===== config.mk =====
export PLATFORM = ihp-sg13g2
export DESIGN_NAME = exec_muldiv_unit
export DESIGN_NICKNAME = d
export VERILOG_FILES = /design/src/rtl/exec_muldiv_unit.sv
export SDC_FILE = /design/constraint.sdc
export NUM_CORES = 1
export LEC_CHECK = 0
export BUFFER_PORTS_ARGS = -buffer_cell sg13g2_buf_4
export CELL_PAD_IN_SITES_DETAIL_PLACEMENT = 1
export CELL_PAD_IN_SITES_GLOBAL_PLACEMENT = 1
export CORE_MARGIN = 20
export CORE_UTILIZATION = 49
export DETAILED_ROUTE_END_ITERATION = 8
export GPL_TIMING_DRIVEN = 0
export PLACE_DENSITY = 0.91
export SETUP_SLACK_MARGIN = 0.3
export SYNTH_ARGS = -nofsm -noshare
export SYNTH_HDL_FRONTEND = slang
export SYNTH_SLANG_ARGS = --single-unit
export TNS_END_PERCENT = 100

===== constraint.sdc =====
create_clock -name clk -period 6.6 [get_ports clk]
set_input_delay 0.33 -clock clk [delete_from_list [all_inputs] [get_ports clk]]
set_output_delay 0.33 -clock clk [all_outputs]
set_load 0.005 [all_outputs]

===== src/rtl/exec_muldiv_unit.sv =====
// exec_muldiv_unit: iterative integer multiply/divide execution unit.
// One operand bit is processed per BUSY cycle (shift-add multiply,
// restoring divide on magnitudes); signs are applied when the result is
// presented in DONE.
// Optional feature macro: MULDIV_EARLY_OUT_EN (divide-by-zero / signed
// overflow skip BUSY; multiply stops once the remaining multiplier bits are zero).
//
// Handshakes: a uop transfers on a rising edge where state is IDLE,
// u_valid=1 and flush=0 (u_stall is high in every other state). A result
// transfers on a rising edge where d_valid=1 and d_stall=0; while d_stall=1
// the result outputs are held. flush overrides both handshakes.
module exec_muldiv_unit #(
    parameter int XLEN  = 32,
    parameter int TAG_W = 5
) (
    input  logic             clk,
    input  logic             rst,
    input  logic             u_valid,
    output logic             u_stall,
    input  logic [2:0]       op,
    input  logic [XLEN-1:0]  s1,
    input  logic [XLEN-1:0]  s2,
    input  logic [TAG_W-1:0] rd_in,
    input  logic             flush,
    output logic             d_valid,
    input  logic             d_stall,
    output logic [TAG_W-1:0] rd_out,
    output logic [XLEN-1:0]  rd_val,
    output logic [1:0]       flags,
    output logic [1:0]       state_dbg
);

    typedef enum logic [1:0] {
        IDLE = 2'd0,
        BUSY = 2'd1,
        DONE = 2'd2
    } state_t;

    localparam int CNT_W = $clog2(XLEN + 1);
    localparam logic [XLEN-1:0] MIN_NEG = {1'b1, {(XLEN-1){1'b0}}};

    state_t state, state_nx;

    // latched uop
    logic [2:0]       op_q;
    logic [TAG_W-1:0] rd_q;
    logic [XLEN-1:0]  s1_q;
    logic             neg_q;   // product / quotient must be negated
    logic             rneg_q;  // remainder must be negated
    logic             dz_q;    // divide by zero
    logic             ovf_q;   // signed divide overflow

    // datapath
    logic [2*XLEN-1:0] acc;    // product accumulator
    logic [2*XLEN-1:0] mc;     // multiplicand (shifts left) / divisor in low half
    logic [XLEN-1:0]   mp;     // multiplier (shifts right) / dividend->quotient
    logic [XLEN-1:0]   rem;    // partial remainder
    logic [CNT_W-1:0]  cnt;

    // operand decode at accept
    logic            is_div, a_signed, b_signed, a_neg, b_neg;
    logic            div_zero, div_ovf, accept;
    logic [XLEN-1:0] a_mag, b_mag;

    // one restoring-divide step
    logic [XLEN:0]   shifted;
    logic            ge;
    logic [XLEN-1:0] sub;

    // multiply termination
    logic [XLEN-1:0] mp_shr;
    logic            last, mul_done;

    // result formation
    logic [2*XLEN-1:0] prod_c;
    logic [XLEN-1:0]   mul_res, quo_c, rem_c, quo_res, rem_res, result;

    // Decode operand signedness and magnitudes for an incoming uop
    always_comb begin
        is_div   = op[2];
        a_signed = (op == 3'd1) || (op == 3'd2) || (op == 3'd4) || (op == 3'd6);
        b_signed = (op == 3'd1) || (op == 3'd4) || (op == 3'd6);
        a_neg    = a_signed && s1[XLEN-1];
        b_neg    = b_signed && s2[XLEN-1];
        a_mag    = a_neg ? -s1 : s1;
        b_mag    = b_neg ? -s2 : s2;
        div_zero = is_div && (s2 == '0);
        div_ovf  = is_div && b_signed && (s1 == MIN_NEG) && (s2 == '1);
        accept   = (state == IDLE) && u_valid && !flush;
    end

    // Per-cycle arithmetic step helpers
    always_comb begin
        shifted = {rem, mp[XLEN-1]};
        ge      = shifted >= {1'b0, mc[XLEN-1:0]};
        sub     = shifted[XLEN-1:0] - mc[XLEN-1:0];
        mp_shr  = mp >> 1;
        last    = (cnt == CNT_W'(XLEN - 1));
`ifdef MULDIV_EARLY_OUT_EN
        mul_done = !op_q[2] && (mp_shr == '0);
`else
        mul_done = 1'b0;
`endif
    end

    // State register
    always_ff @(posedge clk or posedge rst) begin
        if (rst) state <= IDLE;
        else     state <= state_nx;
    end

    // Next-state logic; flush beats both accept and d_stall
    always_comb begin
        state_nx = state;
        case (state)
            IDLE: begin
                if (accept) begin
                    state_nx = BUSY;
`ifdef MULDIV_EARLY_OUT_EN
                    if (div_zero || div_ovf) state_nx = DONE;
`endif
                end
            end
            BUSY: begin
                if (flush)                 state_nx = IDLE;
                else if (last || mul_done) state_nx = DONE;
            end
            DONE: begin
                if (flush || !d_stall) state_nx = IDLE;
            end
            default: state_nx = IDLE;
        endcase
    end

    // Latch the uop on accept, then advance one bit per BUSY cycle
    always_ff @(posedge clk or posedge rst) begin
        if (rst) begin
            op_q   <= '0;
            rd_q   <= '0;
            s1_q   <= '0;
            neg_q  <= 1'b0;
            rneg_q <= 1'b0;
            dz_q   <= 1'b0;
            ovf_q  <= 1'b0;
            acc    <= '0;
            mc     <= '0;
            mp     <= '0;
            rem    <= '0;
            cnt    <= '0;
        end else if (accept) begin
            op_q   <= op;
            rd_q   <= rd_in;
            s1_q   <= s1;
            neg_q  <= a_neg ^ b_neg;
            rneg_q <= a_neg;
            dz_q   <= div_zero;
            ovf_q  <= div_ovf;
            acc    <= '0;
            rem    <= '0;
            cnt    <= '0;
            mp     <= is_div ? a_mag : b_mag;
            mc     <= {{XLEN{1'b0}}, (is_div ? b_mag : a_mag)};
        end else if (state == BUSY) begin
            cnt <= cnt + 1'b1;
            if (op_q[2]) begin
                rem <= ge ? sub : shifted[XLEN-1:0];
                mp  <= {mp[XLEN-2:0], ge};
            end else begin
                if (mp[0]) acc <= acc + mc;
                mc <= mc << 1;
                mp <= mp_shr;
            end
        end
    end

    // Sign correction and special-case override, visible only in DONE
    always_comb begin
        prod_c  = neg_q ? -acc : acc;
        mul_res = (op_q[1:0] == 2'b00) ? prod_c[XLEN-1:0] : prod_c[2*XLEN-1:XLEN];
        quo_c   = neg_q ? -mp : mp;
        rem_c   = rneg_q ? -rem : rem;
        quo_res = quo_c;
        rem_res = rem_c;
        if (dz_q) begin
            quo_res = '1;
            rem_res = s1_q;
        end else if (ovf_q) begin
            quo_res = s1_q;
            rem_res = '0;
        end
        result    = op_q[2] ? (op_q[1] ? rem_res : quo_res) : mul_res;
        d_valid   = (state == DONE);
        u_stall   = (state != IDLE);
        rd_val    = d_valid ? result : '0;
        rd_out    = d_valid ? rd_q : '0;
        flags     = d_valid ? {(result == '0), result[XLEN-1]} : 2'b00;
        state_dbg = state;
    end

endmodule


Word-level counts from Yosys, hierarchy flattened
Index checks and enable logic that the tools add are counted.

Register bits after elaboration: 244. Bits of input ports: 77.

Add/subtract/negate cells: 8. Magnitude comparators: 1. Eq/ne operators: 13. Mux-type cells: 38. Bitwise logic cells: 1. Reductions and logical operators: 28.

Operators by type and width (number): 32-bit two-way mux (21); 64-bit two-way mux (8); 32-bit negator (4); 64-bit adder (1); 32-bit equality test, second input constant (2); 32-bit zero test (2); 64-bit negator (1); 33-bit by 32-bit greater-or-equal comparator with 1-bit output (1); 32-bit subtractor (1); 6-bit two-way mux (2); 2-bit two-way mux (5); 1-bit logical AND (8); 2-bit nonzero test (4); 6-bit by 1-bit adder with 6-bit output, second input constant (1); 3-bit equality test, second input constant (2); 6-bit by 5-bit equality test with 1-bit output, second input constant (1); 1-bit logical OR (6); 2-bit one-hot mux with 3 select lines (1); 3-bit AND reduction (2); 5-bit two-way mux (1); 2-bit zero test (2); 2-bit by 1-bit != test with 1-bit output, second input constant (2); 2-bit AND reduction (2); 3-bit by 1-bit equality test with 1-bit output, second input constant (1); 7 further kinds (8).

Logic depth before layout (Yosys ltp)
Gate-level depths: netlist of the first run.

Depth in word-level cells: 8. Gate-level depth with buffers: 21. Gate-level depth less buffers: 15.

Worst setup path before layout of the first run
OpenSTA, ideal clock, no wires.

Path type: register to output. Start: reg acc[2]. End: out flags[1]. Arrival: 2.603 ns. Data required time: 6.270 ns. Slack: 3.667 ns. Stages on the path, launching flop included: 22. Path buffers: 6. Cells stage by stage: dfrbpq_1 -> buf_8 -> or3_1 -> buf_4 -> or4_1 -> nor4_2 -> nand4_1 -> buf_2 -> or4_1 -> buf_4 -> or4_1 -> buf_4 -> or3_1 -> or2_1 -> buf_4 -> nor3_2 -> nor2_1 -> xnor2_1 -> a221oi_1 -> nand4_1 -> or2_1 -> nor3_2.

Longest elaborated chain between the ends: 6.

Ends and longest elaborated chain: start, declared (line 54) `logic [2*XLEN-1:0] acc;`; start signal, assigned (line 169) `if (mp[0]) acc <= acc + mc;`; 64-bit negator (line 178) `prod_c = neg_q ? -acc : acc;`; 64-bit two-way mux * (line 178); 32-bit two-way mux * (line 179) `mul_res = (op_q[1:0] == 2'b00) ? prod_c[XLEN-1:0] : prod_c[2*XLEN-1:XLEN];`; 32-bit two-way mux * (line 191) `result = op_q[2] ? (op_q[1] ? rem_res : quo_res) : mul_res;`; 32-bit zero test * (line 196) `flags = d_valid ? {(result == '0), result[XLEN-1]} : 2'b00;`; 2-bit two-way mux * (line 196); end, declared (line 29) `output logic [1:0] flags,`.

Every way passes the cells marked *; elsewhere a longest branch is shown, timed or not.

Final worst setup path of the first run
Start: reg neg_q. End: out flags[1].

Longest elaborated chain between the ends: 7. Elaborated cells between the ends (all ways): 9. Classes of those cells: mux (8); reduce/logical (1).

Ends and longest elaborated chain: start, declared (line 48) `logic neg_q;`; start signal, assigned (line 154) `neg_q <= a_neg ^ b_neg;`; 32-bit two-way mux (line 180) `quo_c = neg_q ? -mp : mp;`; 32-bit two-way mux (line 187) `end else if (ovf_q) begin`; 32-bit two-way mux (line 184) `if (dz_q) begin`; 32-bit two-way mux (line 191); 32-bit two-way mux * (line 191); 32-bit zero test * (line 196); 2-bit two-way mux * (line 196).

Marked as above.

==> flow_summary.toml, run 1 <==
[sta]
fmax_mhz = 231
grt_setup_unrepaired = "false"
hold_viol = 0
min_period_ps = 4330
post-route-period-util_pct = 65.7
finalMaxSlewViolations = 0
drv_fanout = 0
slew_headroom_pct = 76.4
finClkSkew_ps = 10.6
tightestPinTransition_ps = 591
hold_ws_ps = 197
setup_viol = 0

[global_route]
grt_pass1_wl_um = 202000
metal2_usage_pct = 39.1
grt_remaining_overflow = 0
grtUsageTotal_pct = 16.6
antenna_found_initial = 0
grtUsagemetal3_pct = 25.6
grt-busiest-layer = "Metal2"
grt_util_metal4_pct = 2.73
grt_max_degree = 9
grt_pass1_vias = 25100

[routing]
drt_wl_total_um = 141000
wire_per_inst_um = 38.7
drc = 0
drtAntennaViolNets = 0
drtIter0Drc = 2637
vias_per_cell = 7.15
drtPass1Iterations = 7
vias = 26000

[floorplanning]
io_pins = 120
die_h_um = 330
dieArea_um2 = 109000
start_util_pct = 49.6
taps = 0
die_w_um = 330
row_count = 76
core_area_um2 = 83300

[clocking]
max-clock-path-buffers = 3
cts-htree-levels = 3
hold_buffers = 0
cts-resized-gates = 0
cts_tree = "done"
numCtsBuffers = 40
cts-root-buf = "buf_16"
clkSlewWorstSetupHoldPaths_ps = 30
clk_latency_ps = 270
cts_setup_buffers = 0
cts_sinks = 244

[synth]
ys_seq_area_share_pct = 29.0
syn_inst = 3280
yosysTopAreaCell = "dfrbpq_1"
ys_ff_latch = 244
synth_nets = 3357
synthTopCellsByArea = "dfrbpq_1 (29%), xnor2_1 (10%), o21ai_1 (8.0%)"
yosys.area.top_type_share_pct = 29.0
synth_area_um2 = 41300
yosysWarnings = 1
syn_avg_cell_area_um2 = 12.6
synth_cell_types = 35

[worst_setup_path]
r2r_slack_ps = 2780
cp_top_family = "buffers and inverters"
crit_type = "reg2out"
path_cells = "buf_1 > buf_1 > buf_1 > buf_1 > buf_1 > buf_1 > buf_1 > buf_1 > buf_1 > buf_1 > buf_1 > nand2_1 > xnor2_1 > a221oi_1 > nand4_1 > nor3_2 > buf_4"
critPathMaxFanout = 8
worstSetupEndpointType = "output port"
critPathLaunchType = "flop"
cpPeakStageDelay_ps = 330
crit_path_frequent_cell = "buf_1"
crit_arrival_ps = 4000
cp.buffers_inverters = 12
worstPathRequired_ps = 6270
critPathSlowestCell = "buf_1"

[power]
ir_worst_vdd_mv = 4.86
powerDensity_nw_per_um2 = 164
p_total_uw = 7570
p_leak_uw = 2.13

[cells_and_area]
fill_cells = 6224
syn2layout_area_growth_pct = 11.7
drive_gt1_share_pct = 6.62
fin_util_pct = 55.4
seqCellArea_um2 = 12000
multiInputGateArea_um2 = 25000
num-nets-final = 3716
diodes = 0

[placed_design]
place_hpwl_um = 114000
gp_congestion = 0.561
io_buffers = 91

[min_path]
hp-class = "in2reg"

[outcome]
status = "finished, final reports clean"

[flow_run]
drv_cap = 0
metrics by stage:
step	instance area [um^2]	std cells	setup WS, ps	setup TNS, ps
2_1_floorplan	41300	3280	1940	0
3_5_place_dp	44200	3597	2640	0
5_1_grt	46100	3639	2090	0
4_1_cts	46100	3639	2290	0
6_report	46100	3639	2270	0
3_3_place_gp	42600	3371	-152	-14460
worst reg2reg max path: cells and delay by family, from the launching register on:
family | cells | stage delay, ps
AND/OR/NAND/NOR | 8 | 1320
buffers and inverters | 8 | 1320
flip-flops | 1 | 190
AO/OA/AOI/OAI | 6 | 730
XOR/XNOR | 1 | 120
layout make-up:
cell class | count | area share (%)
clock buffer | 41 | 4.03
sequential | 244 | 25.9
timing repair buffer | 317 | 6.42
clock inverter | 1 | 0.0236
inverter | 145 | 1.72
buffer | 441 | 7.75
multi-input combinational | 2450 | 54.1
report_power, final:
part	total, uW	switching, uW	internal (uW)
Sequential	2550	83.4	2470
Combinational	3600	2290	1320
Clock	1420	508	906
kinds of logic (layout without fill, tap and decap cells):
family,count (synthesis),in the layout,synth area share [%]
AO/OA/AOI/OAI,733,733,17.5
flip-flops,244,244,29.0
multiplexers,74,74,3.25
XOR/XNOR,381,381,13.4
buffers and inverters,586,945,10.6
AND/OR/NAND/NOR,1262,1262,26.3
cell usage after synthesis:
library cell  number
inv_2              2
nand3b_1          17
nor2b_1           32
dfrbpq_1         244
and3_1            11
inv_1            143
nand4_1           43
nor2_1           392
nand2_1          330
nand2_2            1
xnor2_1          287
nand2b_2           2
nor4_2            11
a21oi_1          201
or2_1             49
o21ai_1          364
nor2_2             2
and4_1            11
buf_4             25
nand3_1           58
mux2_1            74
a21o_1            28
nor3_1            82
nand2b_1          59
or4_1             15
and2_1            75
buf_1            359
a22oi_1           75
or3_1             28
buf_8              6
a221oi_1          65
nor4_1            36
nor3_2             8
xor2_1            94
buf_2             51
placed cells by master (no fill, tap or decap), types with 94 or more instances in the layout:
master	instances
a21oi_1	201
nor2_1	392
o21ai_1	364
buf_4	116
xor2_1	94
dfrbpq_1	244
xnor2_1	287
buf_1	585
inv_1	143
nand2_1	330
metal layers:
metal   routed length (um)  vias to the layer above
Metal5                1600                        -
Metal3               60500                     1743
Metal2               62500                    12400
Metal4               16200                      111
Metal1                   -                    11800
worst paths after layout:
path | start | end | depth (start not counted)
max in group asynchronous | rst | mc[8] | 8
hold / removal | flush | state_dbg[1] | 2
min in group asynchronous | rst | mc[42] | 3
setup / recovery | neg_q | flags[1] | 17
hold reg to reg | rem[31] | rem[31] | 2
setup reg to reg | mc[8] | rem[4] | 23
sequential cells by signal, summed over array words and instances, names as in the netlist:
name,cells
ovf_q,1
cnt,6
mc,64
acc,64
state_dbg,2
rd_q,5
neg_q,1
mp,32
rneg_q,1
op_q,3
s1_q,32
dz_q,1
rem,32
Power figures use the tool's default switching activity.
==> inputs of run 2 (changes only) <==
ABC_AREA = 1   (was default)
CORE_UTILIZATION = 48   (was 49)
clock period = 4.52 ns   (was 6.6 ns; I/O delays follow)
==> run 2 against run 1 <==
The run now ends with negative setup slack unresolved. Sequential cell count stayed put. Non-clock buffer count is 68 lower. Worst setup slack worse by 2600 ps. Critical path type unchanged. Critical endpoint unchanged.
==> flow_summary.toml, run 2 <==
[outcome]
status = "finished with violations"
violations = "negative setup slack"

[global_route]
grt_remaining_overflow = 0
grt_pass1_wl_um = 206000
grt_util_metal4_pct = 2.38
grtUsageTotal_pct = 17.1
antenna_found_initial = 0
grt_pass1_vias = 25500
metal2_usage_pct = 38.9
grt-busiest-layer = "Metal2"
grt_max_degree = 9
grtUsagemetal3_pct = 27.5

[synth]
synth_area_um2 = 39900
yosysWarnings = 1
synth_nets = 3492
yosysTopAreaCell = "dfrbpq_1"
yosysMostFrequentCell = "nand2_1"
synthFlopType = "dfrbpq_1"
ys_ff_latch = 244
synth_cell_types = 36
syn_avg_cell_area_um2 = 11.7
synthTopCellsByArea = "dfrbpq_1 (30%), nand2_1 (10%), a21oi_1 (8.9%)"
yosys-top-cells-count = "nand2_1 (571), a21oi_1 (391), inv_1 (391), nor2_1 (343), o21ai_1 (338)"
ys_seq_area_share_pct = 30.0
yosys.area.top_type_share_pct = 30.0
syn_inst = 3415

[clocking]
clkSlewWorstSetupHoldPaths_ps = 30
numCtsBuffers = 40
cts-root-buf = "buf_16"
hold_buffers = 0
cts_sinks = 244
cts_tree = "done"
clk_latency_ps = 270
max-clock-path-buffers = 3
cts-htree-levels = 3

[sta]
finalMaxSlewViolations = 0
setup_viol = 2
tightestPinTransition_ps = 552
min_period_ps = 4830
hold_viol = 0
fmax_mhz = 207
post-route-period-util_pct = 107
drv_fanout = 0
grt_setup_unrepaired = "true"
finClkSkew_ps = 9.02
fin_ws_ps = -308
slew_headroom_pct = 78.0

[cells_and_area]
diodes = 0
drive_gt1_share_pct = 10.7
post_layout_nonfiller_instances = 3855
syn2layout_area_growth_pct = 15.0
seqCellArea_um2 = 12000
reg.largest.list = "acc: 64 flops, mc: 64 flops"
final_cell_mix = "nand2_1 (558), buf_1 (450), inv_1 (386), a21oi_1 (382), o21ai_1 (338)"
fill_cells = 6252
num-nets-final = 3932
design_area_um2 = 45900
layout_commonest_cell = "nand2_1"
multiInputGateArea_um2 = 22600

[min_path]
hold_end = "rd_q[3]"
hp-class = "in2reg"
holdPathStages = 3
min_from = "rd_in[3]"

[worst_setup_path]
crit_arrival_ps = 4600
cp_top_family = "buffers and inverters"
reg2reg_depth = 23
worstSetupEndpointType = "output port"
r2r_end = "acc[1]"
r2r_start = "state_dbg[1]"
critPathLaunchType = "flop"
critPathSlowestCell = "nand3_1"
cpPeakStageDelay_ps = 200
r2r_slack_ps = 360
critPathMaxFanout = 5
worstPathRequired_ps = 4290
crit_path_frequent_cell = "buf_1"
crit_type = "reg2out"
cp.buffers_inverters = 27

[routing]
drt_wl_total_um = 147000
vias = 26900
drtIter0Drc = 2512
wl_metal4_um = 17900
wl_metal3_um = 64500
drtAntennaViolNets = 0
vias_per_cell = 6.97
drc = 0
metal2_length_um = 61800
wire_per_inst_um = 38.1
drtPass1Iterations = 5

[floorplanning]
row_count = 75
start_util_pct = 48.8
die_h_um = 328
taps = 0
dieArea_um2 = 108000
io_pins = 120
die_w_um = 328
core_area_um2 = 81600

[power]
ir_worst_vdd_mv = 11.3
powerDensity_nw_per_um2 = 300
p_total_uw = 13800
p_leak_uw = 2.04

[placed_design]
dp_cells = 3717
place_hpwl_um = 116000
gp_congestion = 0.573
dpl_cell_area_um2 = 42900
io_buffers = 117

[flow_run]
drv_cap = 0
## run 2: cell types whose count changed after synthesis, moves of 141 or more
cell     previous run  this run
inv_1             143       391
nand2_1           330       571
buf_1             359       203
xnor2_1           287       124
a21oi_1           201       391
nand3_1            58       199
## run 2: power by group
group          switching [uW]  total (uW)  internal [uW]
registers                 260        4260           4000
logic                    4830        7430           2600
clock network             760        2090           1320
## run 2: logic make-up after synthesis
logic type / synth area share, %
AND/OR/NAND/NOR: 29.7
AO/OA/AOI/OAI: 21.2
buffers and inverters: 13.7
flip-flops: 30.0
XOR/XNOR: 5.17
multiplexers: 0.228
## run 2: worst max path at each step
stage | startpoint | to | slack, ps | cells past startpoint
after global placement | acc[1] | flags[1] | 310 | 34
final | acc[0] | flags[1] | -310 | 46
after floorplan | acc[1] | rd_val[31] | 1420 | 35
after CTS | acc[0] | flags[1] | 140 | 46
after global routing | acc[0] | flags[1] | -480 | 46
after detailed placement | neg_q | flags[1] | 2 | 23
## run 2: tightest hold or removal path, stage by stage
cell	delay, ps
buf_4	60
nor2_1	60
a21oi_1	30
## run 2: per-layer routing
layer,vias up,part of all wire (%)
Metal2,12600,42
Metal4,155,12
Metal1,12200,-
Metal5,-,1.9
Metal3,1899,44
## run 2: per-stage QoR
stage	utilization [%]	TNS (ps)	hold WS, ps	setup slack, ps
global placement	50.9	0	275	312
global route	56.2	-763	83.9	-475
floorplan	-	0	262	1420
finish	56.2	-381	138	-308
CTS	55.3	0	89.8	141
detailed placement	52.6	0	280	2.44
## run 2: cell type report
cell class / count / area share, %
plain buffers: 292 / 6.98
clock buffers: 41 / 4.06
repair buffers: 398 / 8.58
inverters: 410 / 4.99
clock inverters: 1 / 0.0237
multi-input cells: 2469 / 49.3
flip-flops and latches: 244 / 26.1
## run 2: timing repair
action / 4_1_cts / 5_1_grt
setup buffers: 47 / 49
pin swaps: 16 / 43
hold endpoints to repair: 0 / 0
setup endpoints to repair: 37 / 56
resized for setup: 16 / 75
==> inputs of run 3 (changes only) <==
CORE_UTILIZATION = 49   (was 48)
PLACE_DENSITY = 0.93   (was 0.91)
clock period = 5.87 ns   (was 4.52 ns; I/O delays follow)
==> run 3 against run 2 <==
The run now ends clean. Total power fell by 26%. Combinational power down 28%. Global-route usage down 0.37 points. Utilization up 0.079 points. Via count decreased by 2.3%. Final cell count down 2.5%. Clock power is 24% lower. Count of clock-buffer cells in the layout did not move. Largest cell class unchanged. Largest power group unchanged.
==> flow_summary.toml, run 3 (synthesized netlist as in run 2, its figures left out) <==
[outcome]
status = "finished, final reports clean"

[sta]
finalSetupTns_ps = 0
tightestPinTransition_ps = 425
setup_viol = 0
post-route-period-util_pct = 87.7
min_period_ps = 5150
fmax_mhz = 194
slew_headroom_pct = 83.1
drv_fanout = 0
grt_setup_unrepaired = "false"
hold_viol = 0
finClkSkew_ps = 8.88
finalMaxSlewViolations = 0

[worst_setup_path]
critPathMaxFanout = 8
critPathSlowestCell = "buf_1"
path_cells = "buf_1 > buf_2 > buf_1 > buf_2 > buf_1 > buf_4 > buf_1 > buf_4 > buf_1 > buf_1 > buf_1 > buf_1 > buf_1 > buf_1 > buf_1 > nand3_1 > nand3b_1 > a21oi_1 > a21o_1 > nor3_2 > nand3_1 > nor3_2 > buf_4"
crit_arrival_ps = 4850
worstPathRequired_ps = 5580
cpPeakStageDelay_ps = 340
crit_type = "reg2out"
critPathLaunchType = "flop"
crit_path_frequent_cell = "buf_1"
cp.buffers_inverters = 16
cp_top_family = "buffers and inverters"
worstSetupEndpointType = "output port"

[routing]
drtAntennaViolNets = 0
drc = 0
drtPass1Iterations = 5
wire_per_inst_um = 37.2
vias = 26300
vias_per_cell = 6.98
drt_wl_total_um = 140000
drtIter0Drc = 2233

[cells_and_area]
fin_util_pct = 56.2
final_cell_mix = "nand2_1 (571), inv_1 (391), a21oi_1 (391), buf_1 (388), nor2_1 (343)"
drive_gt1_share_pct = 8.97
num-nets-final = 3836
layout_commonest_cell = "nand2_1"
post_layout_nonfiller_instances = 3759
syn2layout_area_growth_pct = 12.3
multiInputGateArea_um2 = 22500
seqCellArea_um2 = 12000
diodes = 0
fill_cells = 6120
reg.largest.list = "acc: 64 flops, mc: 64 flops"
design_area_um2 = 44800

[floorplanning]
core_area_um2 = 79600
dieArea_um2 = 106000
die_w_um = 325
taps = 0
row_count = 74
start_util_pct = 50.1
die_h_um = 325
io_pins = 120

[clocking]
numCtsBuffers = 40
clkSlewWorstSetupHoldPaths_ps = 30
cts-htree-levels = 3
cts_sinks = 244
clk_latency_ps = 270
cts-resized-gates = 0
hold_buffers = 0
cts-root-buf = "buf_16"
max-clock-path-buffers = 3
cts_tree = "done"
cts_setup_buffers = 0

[flow_run]
drv_cap = 0

[placed_design]
dp_cells = 3717
dpl_cell_area_um2 = 42900
gp_congestion = 0.579
io_buffers = 117
place_hpwl_um = 115000

[global_route]
grt-busiest-layer = "Metal2"
grt_remaining_overflow = 0
grtUsageTotal_pct = 16.8
grt_util_metal4_pct = 1.51
metal2_usage_pct = 38.8
grtUsagemetal3_pct = 27.1
grt_pass1_vias = 25000
grt_pass1_wl_um = 199000
grt_max_degree = 9
antenna_found_initial = 0

[min_path]
hp-class = "in2reg"

[power]
p_leak_uw = 1.98
powerDensity_nw_per_um2 = 229
ir_worst_vdd_mv = 7.43
run 3: cell types whose count changed in the layout (fill, tap and decap cells not counted), moves of 9 or more:
cell,change
nand2_1,+13
buf_2,-26
a21oi_2,-9
buf_1,-62
buf_8,-12
nand2_2,-13
a21oi_1,+9
run 3: final cells by class:
cell class | instances | share of cell area, %
clock inverters | 1 | 0.0243
multi-input cells | 2469 | 50.1
plain buffers | 292 | 7.11
clock buffers | 41 | 4.15
flip-flops and latches | 244 | 26.7
inverters | 410 | 5.09
repair buffers | 302 | 6.79
run 3: worst reg2reg max path, delay by kind of cell, from the launching register on:
kind                   cells  stage delay, ps
AND/OR/NAND/NOR           31            2700
AO/OA/AOI/OAI              3             420
buffers and inverters      5            1090
XOR/XNOR                   1             190
flip-flops                 1             180
run 3: routing by layer:
layer   vias up  routed length (um)
Metal5        -                3100
Metal4      168               14200
Metal3     1636               61800
Metal2    12500               60800
Metal1    12000                   -
run 3: stage by stage:
stage | total power, uW | hold slack, ps | setup WS, ps
floorplan | 6800 | 262 | 1240
global placement | 8130 | 279 | -1020
detailed placement | 8420 | 284 | 1210
CTS | 10100 | 147 | 857
global route | 10700 | 162 | 520
finish | 10300 | 199 | 722
run 3: path summary, 6_finish.rpt:
path | depth (start not counted) | slack, ps | endpoint | startpoint
max | 23 | 720 | flags[1] | neg_q
min | 3 | 200 | rd_q[3] | rd_in[3]
max reg2reg | 40 | 1150 | rem[18] | mc[2]
min reg2reg | 1 | 290 | cnt[5] | cnt[5]
max in group asynchronous | 7 | 4300 | cnt[4] | rst
min in group asynchronous | 4 | 760 | rem[4] | rst
run 3: power breakdown:
| part | switching [uW] | internal (uW) | total, uW |
|---|---|---|---|
| sequential | 204 | 3080 | 3280 |
| combinational | 3530 | 1850 | 5380 |
| clock | 572 | 1020 | 1590 |
| total | 4300 | 5950 | 10300 |
